$ cat src/rtl/overlay_blend_pipe.sv
// Three-stage overlay pipeline: blends a logo stream with per-pixel alpha onto an
// AXI4-Stream video stream inside a programmable window (bypass / blend / colour key).
module overlay_blend_pipe #(
  parameter int CTRL_WIDTH    = 32,
  parameter int CHANNELS      = 4,
  parameter int CHANNEL_WIDTH = 8,
  parameter int ALPHA_WIDTH   = 8,
  localparam int DATA_WIDTH   = CHANNELS * CHANNEL_WIDTH
) (
  input  logic                              M_AXI_ACLK,
  input  logic                              M_AXI_ARESET,
  input  logic                              run,
  input  logic [1:0]                        mode,
  input  logic [CTRL_WIDTH-1:0]             width,
  input  logic [CTRL_WIDTH-1:0]             height,
  input  logic [CTRL_WIDTH-1:0]             logo_hbegin,
  input  logic [CTRL_WIDTH-1:0]             logo_hend,
  input  logic [CTRL_WIDTH-1:0]             logo_vbegin,
  input  logic [CTRL_WIDTH-1:0]             logo_vend,
  input  logic [ALPHA_WIDTH-1:0]            global_alpha,
  output logic                              done,
  output logic [CTRL_WIDTH-1:0]             hlocation,
  output logic [CTRL_WIDTH-1:0]             vlocation,
  output logic                              eol_error,
  input  logic [DATA_WIDTH-1:0]             S_AXIS_TDATA_VIDEO,
  input  logic                              S_AXIS_TVALID_VIDEO,
  output logic                              S_AXIS_TREADY_VIDEO,
  input  logic                              S_AXIS_TLAST_VIDEO,
  input  logic                              S_AXIS_TUSER_VIDEO,
  input  logic [DATA_WIDTH+ALPHA_WIDTH-1:0] S_AXIS_TDATA_LOGO,
  input  logic                              S_AXIS_TVALID_LOGO,
  output logic                              S_AXIS_TREADY_LOGO,
  output logic [DATA_WIDTH-1:0]             M_AXIS_TDATA_VIDEO,
  output logic                              M_AXIS_TVALID_VIDEO,
  input  logic                              M_AXIS_TREADY_VIDEO,
  output logic                              M_AXIS_TLAST_VIDEO,
  output logic                              M_AXIS_TUSER_VIDEO
);

  localparam int SUM_W = CHANNEL_WIDTH + ALPHA_WIDTH + 1;
  localparam int PRD_W = 2 * ALPHA_WIDTH;
  localparam int NRM_W = ((SUM_W > PRD_W) ? SUM_W : PRD_W) + 2;
  localparam logic [NRM_W-1:0]       RND    = NRM_W'(1) << (ALPHA_WIDTH - 1);
  localparam logic [ALPHA_WIDTH-1:0] AMAX   = '1;
  localparam logic [NRM_W-1:0]       AMAX_N = NRM_W'(AMAX);
  localparam logic [NRM_W-1:0]       CMAX_N = NRM_W'({CHANNEL_WIDTH{1'b1}});
  localparam logic [CTRL_WIDTH-1:0]  ONE    = CTRL_WIDTH'(1);

  // Rounded division by AMAX without a divider; exact for 8-bit operands.
  function automatic logic [NRM_W-1:0] norm(input logic [NRM_W-1:0] x);
    logic [NRM_W-1:0] t;
    t = x + RND;
    return (t + (t >> ALPHA_WIDTH)) >> ALPHA_WIDTH;
  endfunction

  logic unused_tuser;
  assign unused_tuser = S_AXIS_TUSER_VIDEO;

  logic [CTRL_WIDTH-1:0]  h_cnt, v_cnt;
  logic [1:0]             sh_mode;
  logic [CTRL_WIDTH-1:0]  sh_width, sh_height, sh_hbegin, sh_hend, sh_vbegin, sh_vend;
  logic [ALPHA_WIDTH-1:0] sh_ga;

  // The pixel at (0,0) is the one that loads the shadows, so it sees the live values.
  logic                   at_origin;
  logic [1:0]             cfg_mode;
  logic [CTRL_WIDTH-1:0]  cfg_width, cfg_height, cfg_hbegin, cfg_hend, cfg_vbegin, cfg_vend;
  logic [ALPHA_WIDTH-1:0] cfg_ga;

  assign at_origin  = (h_cnt == '0) && (v_cnt == '0);
  assign cfg_mode   = at_origin ? mode         : sh_mode;
  assign cfg_width  = at_origin ? width        : sh_width;
  assign cfg_height = at_origin ? height       : sh_height;
  assign cfg_hbegin = at_origin ? logo_hbegin  : sh_hbegin;
  assign cfg_hend   = at_origin ? logo_hend    : sh_hend;
  assign cfg_vbegin = at_origin ? logo_vbegin  : sh_vbegin;
  assign cfg_vend   = at_origin ? logo_vend    : sh_vend;
  assign cfg_ga     = at_origin ? global_alpha : sh_ga;

  logic in_win, line_end, frame_end;
  assign in_win = ((cfg_mode == 2'd1) || (cfg_mode == 2'd2)) &&
                  (h_cnt >= cfg_hbegin) && (h_cnt < cfg_hend) &&
                  (v_cnt >= cfg_vbegin) && (v_cnt < cfg_vend);
  assign line_end  = (h_cnt == cfg_width - ONE);
  assign frame_end = line_end && (v_cnt == cfg_height - ONE);

  logic s1_valid, s2_valid, s3_valid;
  logic enable, accept_ok, adv;
  assign enable              = !s3_valid || M_AXIS_TREADY_VIDEO;
  assign accept_ok           = !M_AXI_ARESET && enable && run;
  assign S_AXIS_TREADY_VIDEO = accept_ok && (!in_win || S_AXIS_TVALID_LOGO);
  assign S_AXIS_TREADY_LOGO  = accept_ok && in_win && S_AXIS_TVALID_VIDEO;
  assign adv                 = S_AXIS_TREADY_VIDEO && S_AXIS_TVALID_VIDEO;
  assign hlocation           = h_cnt;
  assign vlocation           = v_cnt;

  always_ff @(posedge M_AXI_ACLK or posedge M_AXI_ARESET) begin
    if (M_AXI_ARESET) begin
      h_cnt <= '0; v_cnt <= '0;
      sh_mode <= '0; sh_width <= '0; sh_height <= '0; sh_ga <= '0;
      sh_hbegin <= '0; sh_hend <= '0; sh_vbegin <= '0; sh_vend <= '0;
    end else if (adv) begin
      if (at_origin) begin
        sh_mode <= mode; sh_width <= width; sh_height <= height; sh_ga <= global_alpha;
        sh_hbegin <= logo_hbegin; sh_hend <= logo_hend;
        sh_vbegin <= logo_vbegin; sh_vend <= logo_vend;
      end
      if (!line_end) begin
        h_cnt <= h_cnt + ONE;
      end else begin
        h_cnt <= '0;
        v_cnt <= frame_end ? '0 : v_cnt + ONE;
      end
    end
  end

  always_ff @(posedge M_AXI_ACLK or posedge M_AXI_ARESET) begin
    if (M_AXI_ARESET)                                      eol_error <= 1'b0;
    else if (!run)                                         eol_error <= 1'b0;
    else if (adv && (S_AXIS_TLAST_VIDEO != line_end))      eol_error <= 1'b1;
  end

  // Stage 1: operands and sideband
  logic [DATA_WIDTH-1:0]  s1_video, s1_logo;
  logic [ALPHA_WIDTH-1:0] s1_alpha, s1_ga;
  logic s1_blend, s1_key, s1_last, s1_user, s1_fend;

  always_ff @(posedge M_AXI_ACLK or posedge M_AXI_ARESET) begin
    if (M_AXI_ARESET) begin
      s1_valid <= 1'b0; s1_video <= '0; s1_logo <= '0; s1_alpha <= '0; s1_ga <= '0;
      s1_blend <= 1'b0; s1_key <= 1'b0; s1_last <= 1'b0; s1_user <= 1'b0; s1_fend <= 1'b0;
    end else if (enable) begin
      s1_valid <= adv;
      s1_video <= S_AXIS_TDATA_VIDEO;
      s1_logo  <= S_AXIS_TDATA_LOGO[DATA_WIDTH-1:0];
      s1_alpha <= S_AXIS_TDATA_LOGO[DATA_WIDTH +: ALPHA_WIDTH];
      s1_ga    <= cfg_ga;
      s1_blend <= in_win && (cfg_mode == 2'd1);
      s1_key   <= in_win && (cfg_mode == 2'd2);
      s1_last  <= line_end;
      s1_user  <= at_origin;
      s1_fend  <= frame_end;
    end
  end

  // Stage 2: effective alpha and weighted channel sums
  logic [PRD_W-1:0]       a_prod;
  logic [NRM_W-1:0]       a_norm;
  logic [ALPHA_WIDTH-1:0] a_eff, a_inv;
  logic [CHANNELS-1:0][SUM_W-1:0] sum_next, s2_sum;

  always_comb begin
    a_prod   = PRD_W'(s1_alpha) * PRD_W'(s1_ga);
    a_norm   = norm(NRM_W'(a_prod));
    a_eff    = (a_norm > AMAX_N) ? AMAX : a_norm[ALPHA_WIDTH-1:0];
    a_inv    = AMAX - a_eff;
    sum_next = '0;
    for (int c = 0; c < CHANNELS; c++) begin
      sum_next[c] = SUM_W'(s1_video[c*CHANNEL_WIDTH +: CHANNEL_WIDTH]) * SUM_W'(a_inv) +
                    SUM_W'(s1_logo[c*CHANNEL_WIDTH +: CHANNEL_WIDTH]) * SUM_W'(a_eff);
    end
  end

  logic [DATA_WIDTH-1:0] s2_video, s2_logo;
  logic s2_blend, s2_key_hit, s2_last, s2_user, s2_fend;

  always_ff @(posedge M_AXI_ACLK or posedge M_AXI_ARESET) begin
    if (M_AXI_ARESET) begin
      s2_valid <= 1'b0; s2_sum <= '0; s2_video <= '0; s2_logo <= '0;
      s2_blend <= 1'b0; s2_key_hit <= 1'b0; s2_last <= 1'b0; s2_user <= 1'b0; s2_fend <= 1'b0;
    end else if (enable) begin
      s2_valid   <= s1_valid;
      s2_sum     <= sum_next;
      s2_video   <= s1_video;
      s2_logo    <= s1_logo;
      s2_blend   <= s1_blend;
      s2_key_hit <= s1_key && (s1_alpha != '0);
      s2_last    <= s1_last;
      s2_user    <= s1_user;
      s2_fend    <= s1_fend;
    end
  end

  // Stage 3: normalise, saturate, select
  logic [CHANNELS-1:0][NRM_W-1:0] s3_norm;
  logic [DATA_WIDTH-1:0]          blended, out_next;

  always_comb begin
    s3_norm = '0;
    blended = '0;
    for (int c = 0; c < CHANNELS; c++) begin
      s3_norm[c] = norm(NRM_W'(s2_sum[c]));
      blended[c*CHANNEL_WIDTH +: CHANNEL_WIDTH] =
        (s3_norm[c] > CMAX_N) ? {CHANNEL_WIDTH{1'b1}} : s3_norm[c][CHANNEL_WIDTH-1:0];
    end
    if (s2_blend)        out_next = blended;
    else if (s2_key_hit) out_next = s2_logo;
    else                 out_next = s2_video;
  end

  logic s3_fend;
  assign M_AXIS_TVALID_VIDEO = s3_valid;

  always_ff @(posedge M_AXI_ACLK or posedge M_AXI_ARESET) begin
    if (M_AXI_ARESET) begin
      s3_valid <= 1'b0; M_AXIS_TDATA_VIDEO <= '0;
      M_AXIS_TLAST_VIDEO <= 1'b0; M_AXIS_TUSER_VIDEO <= 1'b0; s3_fend <= 1'b0;
    end else if (enable) begin
      s3_valid           <= s2_valid;
      M_AXIS_TDATA_VIDEO <= out_next;
      M_AXIS_TLAST_VIDEO <= s2_last;
      M_AXIS_TUSER_VIDEO <= s2_user;
      s3_fend            <= s2_fend;
    end
  end

  always_ff @(posedge M_AXI_ACLK or posedge M_AXI_ARESET) begin
    if (M_AXI_ARESET) done <= 1'b0;
    else              done <= s3_valid && M_AXIS_TREADY_VIDEO && s3_fend;
  end

endmodule

$ cat config.mk
export PLATFORM = ihp-sg13g2
export DESIGN_NAME = overlay_blend_pipe
export DESIGN_NICKNAME = d
export VERILOG_FILES = /design/src/rtl/overlay_blend_pipe.sv
export SDC_FILE = /design/constraint.sdc
export NUM_CORES = 2
export LEC_CHECK = 0
export BUFFER_PORTS_ARGS = -buffer_cell sg13g2_buf_2
export CAP_MARGIN = 20
export CORE_ASPECT_RATIO = 1.75
export CORE_MARGIN = 24
export CORE_UTILIZATION = 70
export CTS_BUF_LIST = sg13g2_buf_2 sg13g2_buf_4 sg13g2_buf_8
export DETAILED_ROUTE_END_ITERATION = 16
export PLACE_DENSITY = 0.91
export SLEW_MARGIN = 10
export SYNTH_ARGS = -nofsm -noshare
export SYNTH_HDL_FRONTEND = slang
export SYNTH_SLANG_ARGS = --single-unit
$ cat constraint.sdc
create_clock -name M_AXI_ACLK -period 32.1 [get_ports M_AXI_ACLK]
set_input_delay 9.63 -clock M_AXI_ACLK [delete_from_list [all_inputs] [get_ports M_AXI_ACLK]]
set_output_delay 9.63 -clock M_AXI_ACLK [all_outputs]
set_load 0.02 [all_outputs]
Yosys cells after proc, flatten, opt, wreduce, memory -nomap -nowiden
Index checks and enable logic that the tools add are counted.
- equality and inequality tests: 6
- multiplexer cells: 19
- order comparisons: 9
- reduce and logical (&&, ||, !) cells: 28
- add/subtract/negate cells: 19
- multiply operators: 9
- operators with widths (operator ; count):
    $mux W32 ; 10
    $mul A8 B8 Y16 ; 9
    $add A18 B10 Y19 ; 4
    $add A17 B8 Y18 const B ; 4
    $add A16 B16 Y17 ; 4
    $add A32 B1 Y32 const B ; 2
    $eq A32 B32 Y1 ; 2
    $ge A32 B32 Y1 ; 2
    $logic_not A32 Y1 ; 2
    $lt A32 B32 Y1 ; 2
    $sub A32 B1 Y32 const B ; 2
    $mux W8 ; 6
    $gt A11 B8 Y1 const B ; 4
    $add A17 B9 Y18 ; 1
    $logic_and A1 B1 Y1 ; 18
    $add A16 B8 Y17 const B ; 1
    $gt A10 B8 Y1 const B ; 1
    $reduce_bool A8 Y1 ; 1
    $sub A8 B8 Y8 const A ; 1
    $logic_not A1 Y1 ; 3
    $logic_or A1 B1 Y1 ; 3
    $eq A2 B1 Y1 const B ; 1
    $eq A2 B2 Y1 const B ; 1
    $mux W1 ; 2
    4 further kinds ; 4
- output and inout bits: 103
- bits in registers: 528
- input bits: 282
- logic and storage cells: 129

Logic depth before layout (Yosys ltp)
- depth in word-level cells: 16
- depth in mapped cells: 61
- gate-level depth less buffers: 39

Worst setup path before layout
No wires, ideal clock.
- kind: input port to output port
- start point: input port logo_vbegin[1]
- end point: output port S_AXIS_TREADY_LOGO
- buffers on the path: 0
- slack: 10.842 ns
- arrival: 11.628 ns
- stages: 19
- required time: 22.470 ns
- path through: mux2_1 -> o21ai_1 -> a22oi_1 -> o21ai_1 -> a22oi_1 -> o21ai_1 -> a221oi_1 -> o21ai_1 -> a221oi_1 -> or4_1 -> a21oi_1 -> nor3_1 -> a21oi_1 -> o21ai_1 -> a21oi_1 -> a21o_1 -> a22oi_1 -> nor4_1 -> nor2b_1
- cells in the longest elaborated chain, start to end: 6
- RTL lines (item ; line ; source):
    start, declared ; 18 ; input logic [CTRL_WIDTH-1:0] logo_vbegin,
    $mux W32 ; - ;
    $ge A32 B32 Y1 ; 83 ; (v_cnt >= cfg_vbegin) && (v_cnt < cfg_vend);
    $logic_and A1 B1 Y1 ; 82 ; (h_cnt >= cfg_hbegin) && (h_cnt < cfg_hend) &&
    $logic_and A1 B1 Y1 ; 83 ;
    $logic_and A1 B1 Y1 (2 in series) ; 92 ; assign S_AXIS_TREADY_LOGO = accept_ok && in_win && S_AXIS_TVALID_VIDEO;
    end, declared ; 32 ; output logic S_AXIS_TREADY_LOGO,
Every way passes these cells.

Worst setup path in the final report
- start point: input port logo_vend[0]
- end point: output port S_AXIS_TREADY_VIDEO
- cells in the longest elaborated chain, start to end: 6
- RTL lines (item ; line ; source):
    start, declared ; 19 ; input logic [CTRL_WIDTH-1:0] logo_vend,
    $mux W32 ; - ;
    $lt A32 B32 Y1 ; 83 ;
    $logic_and A1 B1 Y1 ; 83 ;
    $logic_not A1 Y1 ; 91 ; assign S_AXIS_TREADY_VIDEO = accept_ok && (!in_win || S_AXIS_TVALID_LOGO);
    $logic_or A1 B1 Y1 ; 91 ;
    $logic_and A1 B1 Y1 ; 91 ;
    end, declared ; 27 ; output logic S_AXIS_TREADY_VIDEO,
Every way passes these cells.

==> impl_metrics.tcl <==
set metrics [dict create \
    status "finished, violations left" \
    failed_checks "max-fanout violations" \
    cts_hold_buffers 0 \
    synth_seq_area_share 0.246 \
    synth.yosys.warnings 1 \
    metal3_length_um 97900 \
    cp_data_arrival_time_ns 12.89 \
    cts_setup_buffers 0 \
    ys_ff_latch 524 \
    wl_per_cell_um 32.7 \
    clk_root_buffer_cell "buf_8" \
    drv_fanout 1 \
    worst-slew-pin-transition_ns 0.698 \
    routabilityCongestion 0.615 \
    tns_ns 0 \
    synth_area_um2 104000 \
    hold_violations 0 \
    cts_buffers 84 \
    vias 60600 \
    ff_latch_area_um2 25700 \
    n_antenna_cell 0 \
    cts_tree "built" \
    min_period_ns 22.52 \
    vias_per_cell 7.34 \
    cts.sinks 524 \
    die_height_um 558 \
    wl_metal2_um 120000 \
    leakage_nw 3330 \
    area_growth_syn_to_layout_pct 0.231 \
    powerDensity_nw_per_um2 27.0 \
    start_kind "input port" \
    cpMaxStageDelayCell "nor4_1" \
    setup_viol 0 \
    syn_inst 8135 \
    die_width_um 340 \
    required_ns 22.47 \
    hold_class "reg -> reg" \
    num_rows 134 \
    max_clock_freq_mhz 44.4 \
    grt_pass1_wl_um 398000 \
    die-area_um2 190000 \
    track_usage 0.179 \
    fin_nets 8522 \
    routed_wl_um 270000 \
    nFillCells 6888 \
    cap_violations 0 \
    cp_max_fo 4 \
    port_buffers 383 \
    syn_avg_cell_area_um2 12.8 \
    core_area_um2 148000 \
    multiInputGateArea_um2 66700 \
    crit_path_frequent_cell "o21ai_1" \
    critPathCaptureType "output pin" \
    synth_flop_cell "dfrbpq_1" \
    initial_core_util 0.706 \
    vdd_ir_drop_max_v 0.00202 \
    synthMuxAreaShare 0.0755 \
    critical_path.max_stage_delay_ns 0.52 \
    drc 0 \
    clk_pin_slew_ns 0.03 \
    clockBufferDepth 3 \
    synth-compound-area-share 0.182 \
    drive_gt1_frac 0.0664 \
    io_pins 385 \
    htreeDepth 4 \
    grt_max_degree 17 \
    rsz0062_at_grt "no" \
    synth_comb_area_leader "simple AND/OR/NAND/NOR gates" \
    gr-total-overflow 0 \
    tap_cells 0 \
    finClkSkew_ns 0.0235 \
    critPathKind "in -> out" \
    finalCritPeriodShare 0.701 \
    yosys.cell_types.count 41 \
    grt_pass1_vias 53500 \
    antenna_found_initial 0 \
    syn_nets 8417 \
    finalCoreUtilization 0.708 \
    firstDrtPassIters 5 \
    relSlewSlack 0.722 \
    ctsResizeCount 0 \
    ant_nets 0 \
    route.metal4.wl_um 50900 \
    dp_hpwl_um 218000 \
    drt_iter0_markers 6736 \
    synth_xor_area_frac 0.147 \
    clk_latency_ns 0.42 \
    worstPathCellList "buf_2 > mux2_1 > and2_1 > o21ai_1 > a22oi_1 > o21ai_1 > a21oi_1 > o21ai_1 > a221oi_1 > o21ai_1 > o21ai_1 > a21oi_1 > nor3_1 > o21ai_1 > and2_1 > o21ai_1 > o21ai_1 > a221oi_1 > nor4_1 > nor4_1 > nand2b_1 > and2_1 > buf_2" \
    yosys.area_share.simple 0.235 \
    maxSlewViolCount 0 \
]
area by class of cell:
class / instances / share of cell area
Clock buffer: 98 / 0.0221
Clock inverter: 5 / 0.000313
Inverter: 305 / 0.0160
Multi-Input combinational cell: 6311 / 0.639
Sequential cell: 524 / 0.246
Timing Repair Buffer: 1014 / 0.0771
cells in the mapped netlist (5+ instances only):
cell type  instances  area share
a21o_1           185       0.023
nand2b_1         149       0.013
nand4_1           91      0.0095
and2_1           222       0.019
nor3_1           158       0.014
nor3_2             8      0.0013
or4_1              9      0.0013
buf_1            639       0.044
xor2_1           233       0.032
nor2_1           664       0.046
inv_1            300       0.016
a221oi_1         105       0.015
dfrbpq_1         524        0.25
buf_4            117       0.016
or2_1            102      0.0089
mux2_1           434       0.076
inv_2              5     0.00035
buf_2            141       0.012
and4_1            20      0.0028
a21oi_1          602       0.052
nand2_2           12      0.0013
and3_1            42      0.0051
or3_1             33      0.0040
a22oi_1          163       0.017
nand2_1          903       0.063
xnor2_1          826        0.12
nand3b_1          29      0.0035
buf_16            11      0.0048
nand3_1          276       0.024
buf_8             86       0.019
nor2_2            12      0.0013
nor4_2             5      0.0010
o21ai_1          838       0.073
a21oi_2           18      0.0025
nor4_1            57      0.0060
nor2b_1          109      0.0095
path summary, 6_finish.rpt:
| kind | slack, ns | startpoint | cells after the start | to |
|---|---|---|---|---|
| max in group asynchronous | 20.65 | M_AXI_ARESET | 10 | sh_ga[4]$_DFFE_PP0P_ |
| setup reg to reg | 23.22 | s1_alpha[3]$_DFFE_PP0P_ | 44 | s2_sum[48]$_DFFE_PP0P_ |
| min in group asynchronous | 9.70 | M_AXI_ARESET | 3 | eol_error$_DFFE_PP0P_ |
| hold / removal | 0.28 | s2_logo[13]$_DFFE_PP0P_ | 2 | s2_logo[13]$_DFFE_PP0P_ |
| setup / recovery | 9.58 | logo_vend[0] | 23 | S_AXIS_TREADY_VIDEO |
| hold reg to reg | 0.28 | s2_logo[13]$_DFFE_PP0P_ | 2 | s2_logo[13]$_DFFE_PP0P_ |
critical path, delay by kind of cell:
family | cells | cell delay (ns)
AND/OR/NAND/NOR | 7 | 1.34
buffers and inverters | 2 | 0.18
AO/OA/AOI/OAI | 13 | 1.60
multiplexers | 1 | 0.15
stage by stage:
stage | cells | power (mW) | hold WS, ns | instance area, um^2 | setup WS [ns]
after floorplan | 8135 | 2.21 | 0.260 | 104000 | 10.84
after global placement | 8154 | 2.33 | 0.269 | 102000 | 10.0
after detailed placement | 8154 | 2.39 | 0.274 | 102000 | 9.84
after CTS | 8257 | 2.80 | 0.285 | 104000 | 9.70
after global routing | 8257 | 2.98 | 0.298 | 104000 | 9.45
final | 8257 | 2.82 | 0.283 | 104000 | 9.58
logic make-up (layout without fill, tap and decap cells):
group	Yosys count	in the layout
XOR/XNOR	1059	1059
flip-flops	524	524
AND/OR/NAND/NOR	2906	2906
multiplexers	434	434
AO/OA/AOI/OAI	1912	1912
buffers and inverters	1300	1422
placed cells by master (no fill, tap or decap), types with 2 or more instances in the layout:
cell / n
a221oi_1: 105
buf_1: 631
a22oi_1: 163
nor4_2: 5
nor3_1: 158
inv_2: 5
a21oi_2: 18
and2_1: 222
a21oi_1: 602
xor2_1: 233
nand3_1: 276
a21o_1: 185
nor3_2: 8
nor2b_2: 2
or4_1: 9
xnor2_1: 826
nand2b_1: 149
or3_1: 33
inv_1: 304
nor4_1: 57
nand4_1: 91
dfrbpq_1: 524
and4_1: 20
nand2_1: 903
o21ai_1: 838
nand2b_2: 2
nor2b_1: 109
and3_1: 42
buf_2: 383
buf_8: 98
or2_1: 102
mux2_1: 434
nand3b_1: 29
nor2_2: 12
nor2_1: 664
nand2_2: 12
layer usage:
layer | vias to the layer above | part of all wire | GRT usage
Metal4 | 220 | 0.19 | 0.0640
Metal5 | - | 0.0043 | 0
Metal1 | 27700 | - | -
Metal3 | 5466 | 0.36 | 0.226
Metal2 | 27200 | 0.44 | 0.455
report_power, final:
part	internal, mW	switching, mW	total (mW)
clock	0.225	0.185	0.412
combinational	0.565	0.767	1.33
sequential	1.01	0.0604	1.07
total	1.80	1.01	2.82
state kept, by name (all words and copies together) (netlist names), 2 cells and up:
register / flops
sh_vbegin: 32
sh_height: 32
s1_logo: 32
hlocation: 32
s2_logo: 32
s2_video: 32
vlocation: 32
s1_ga: 8
sh_vend: 32
s1_alpha: 8
sh_ga: 8
M_AXIS_TDATA_VIDEO: 32
sh_width: 32
s1_video: 32
sh_mode: 2
sh_hend: 32
sh_hbegin: 32
s2_sum: 64
(Power assumes the default switching activity.)
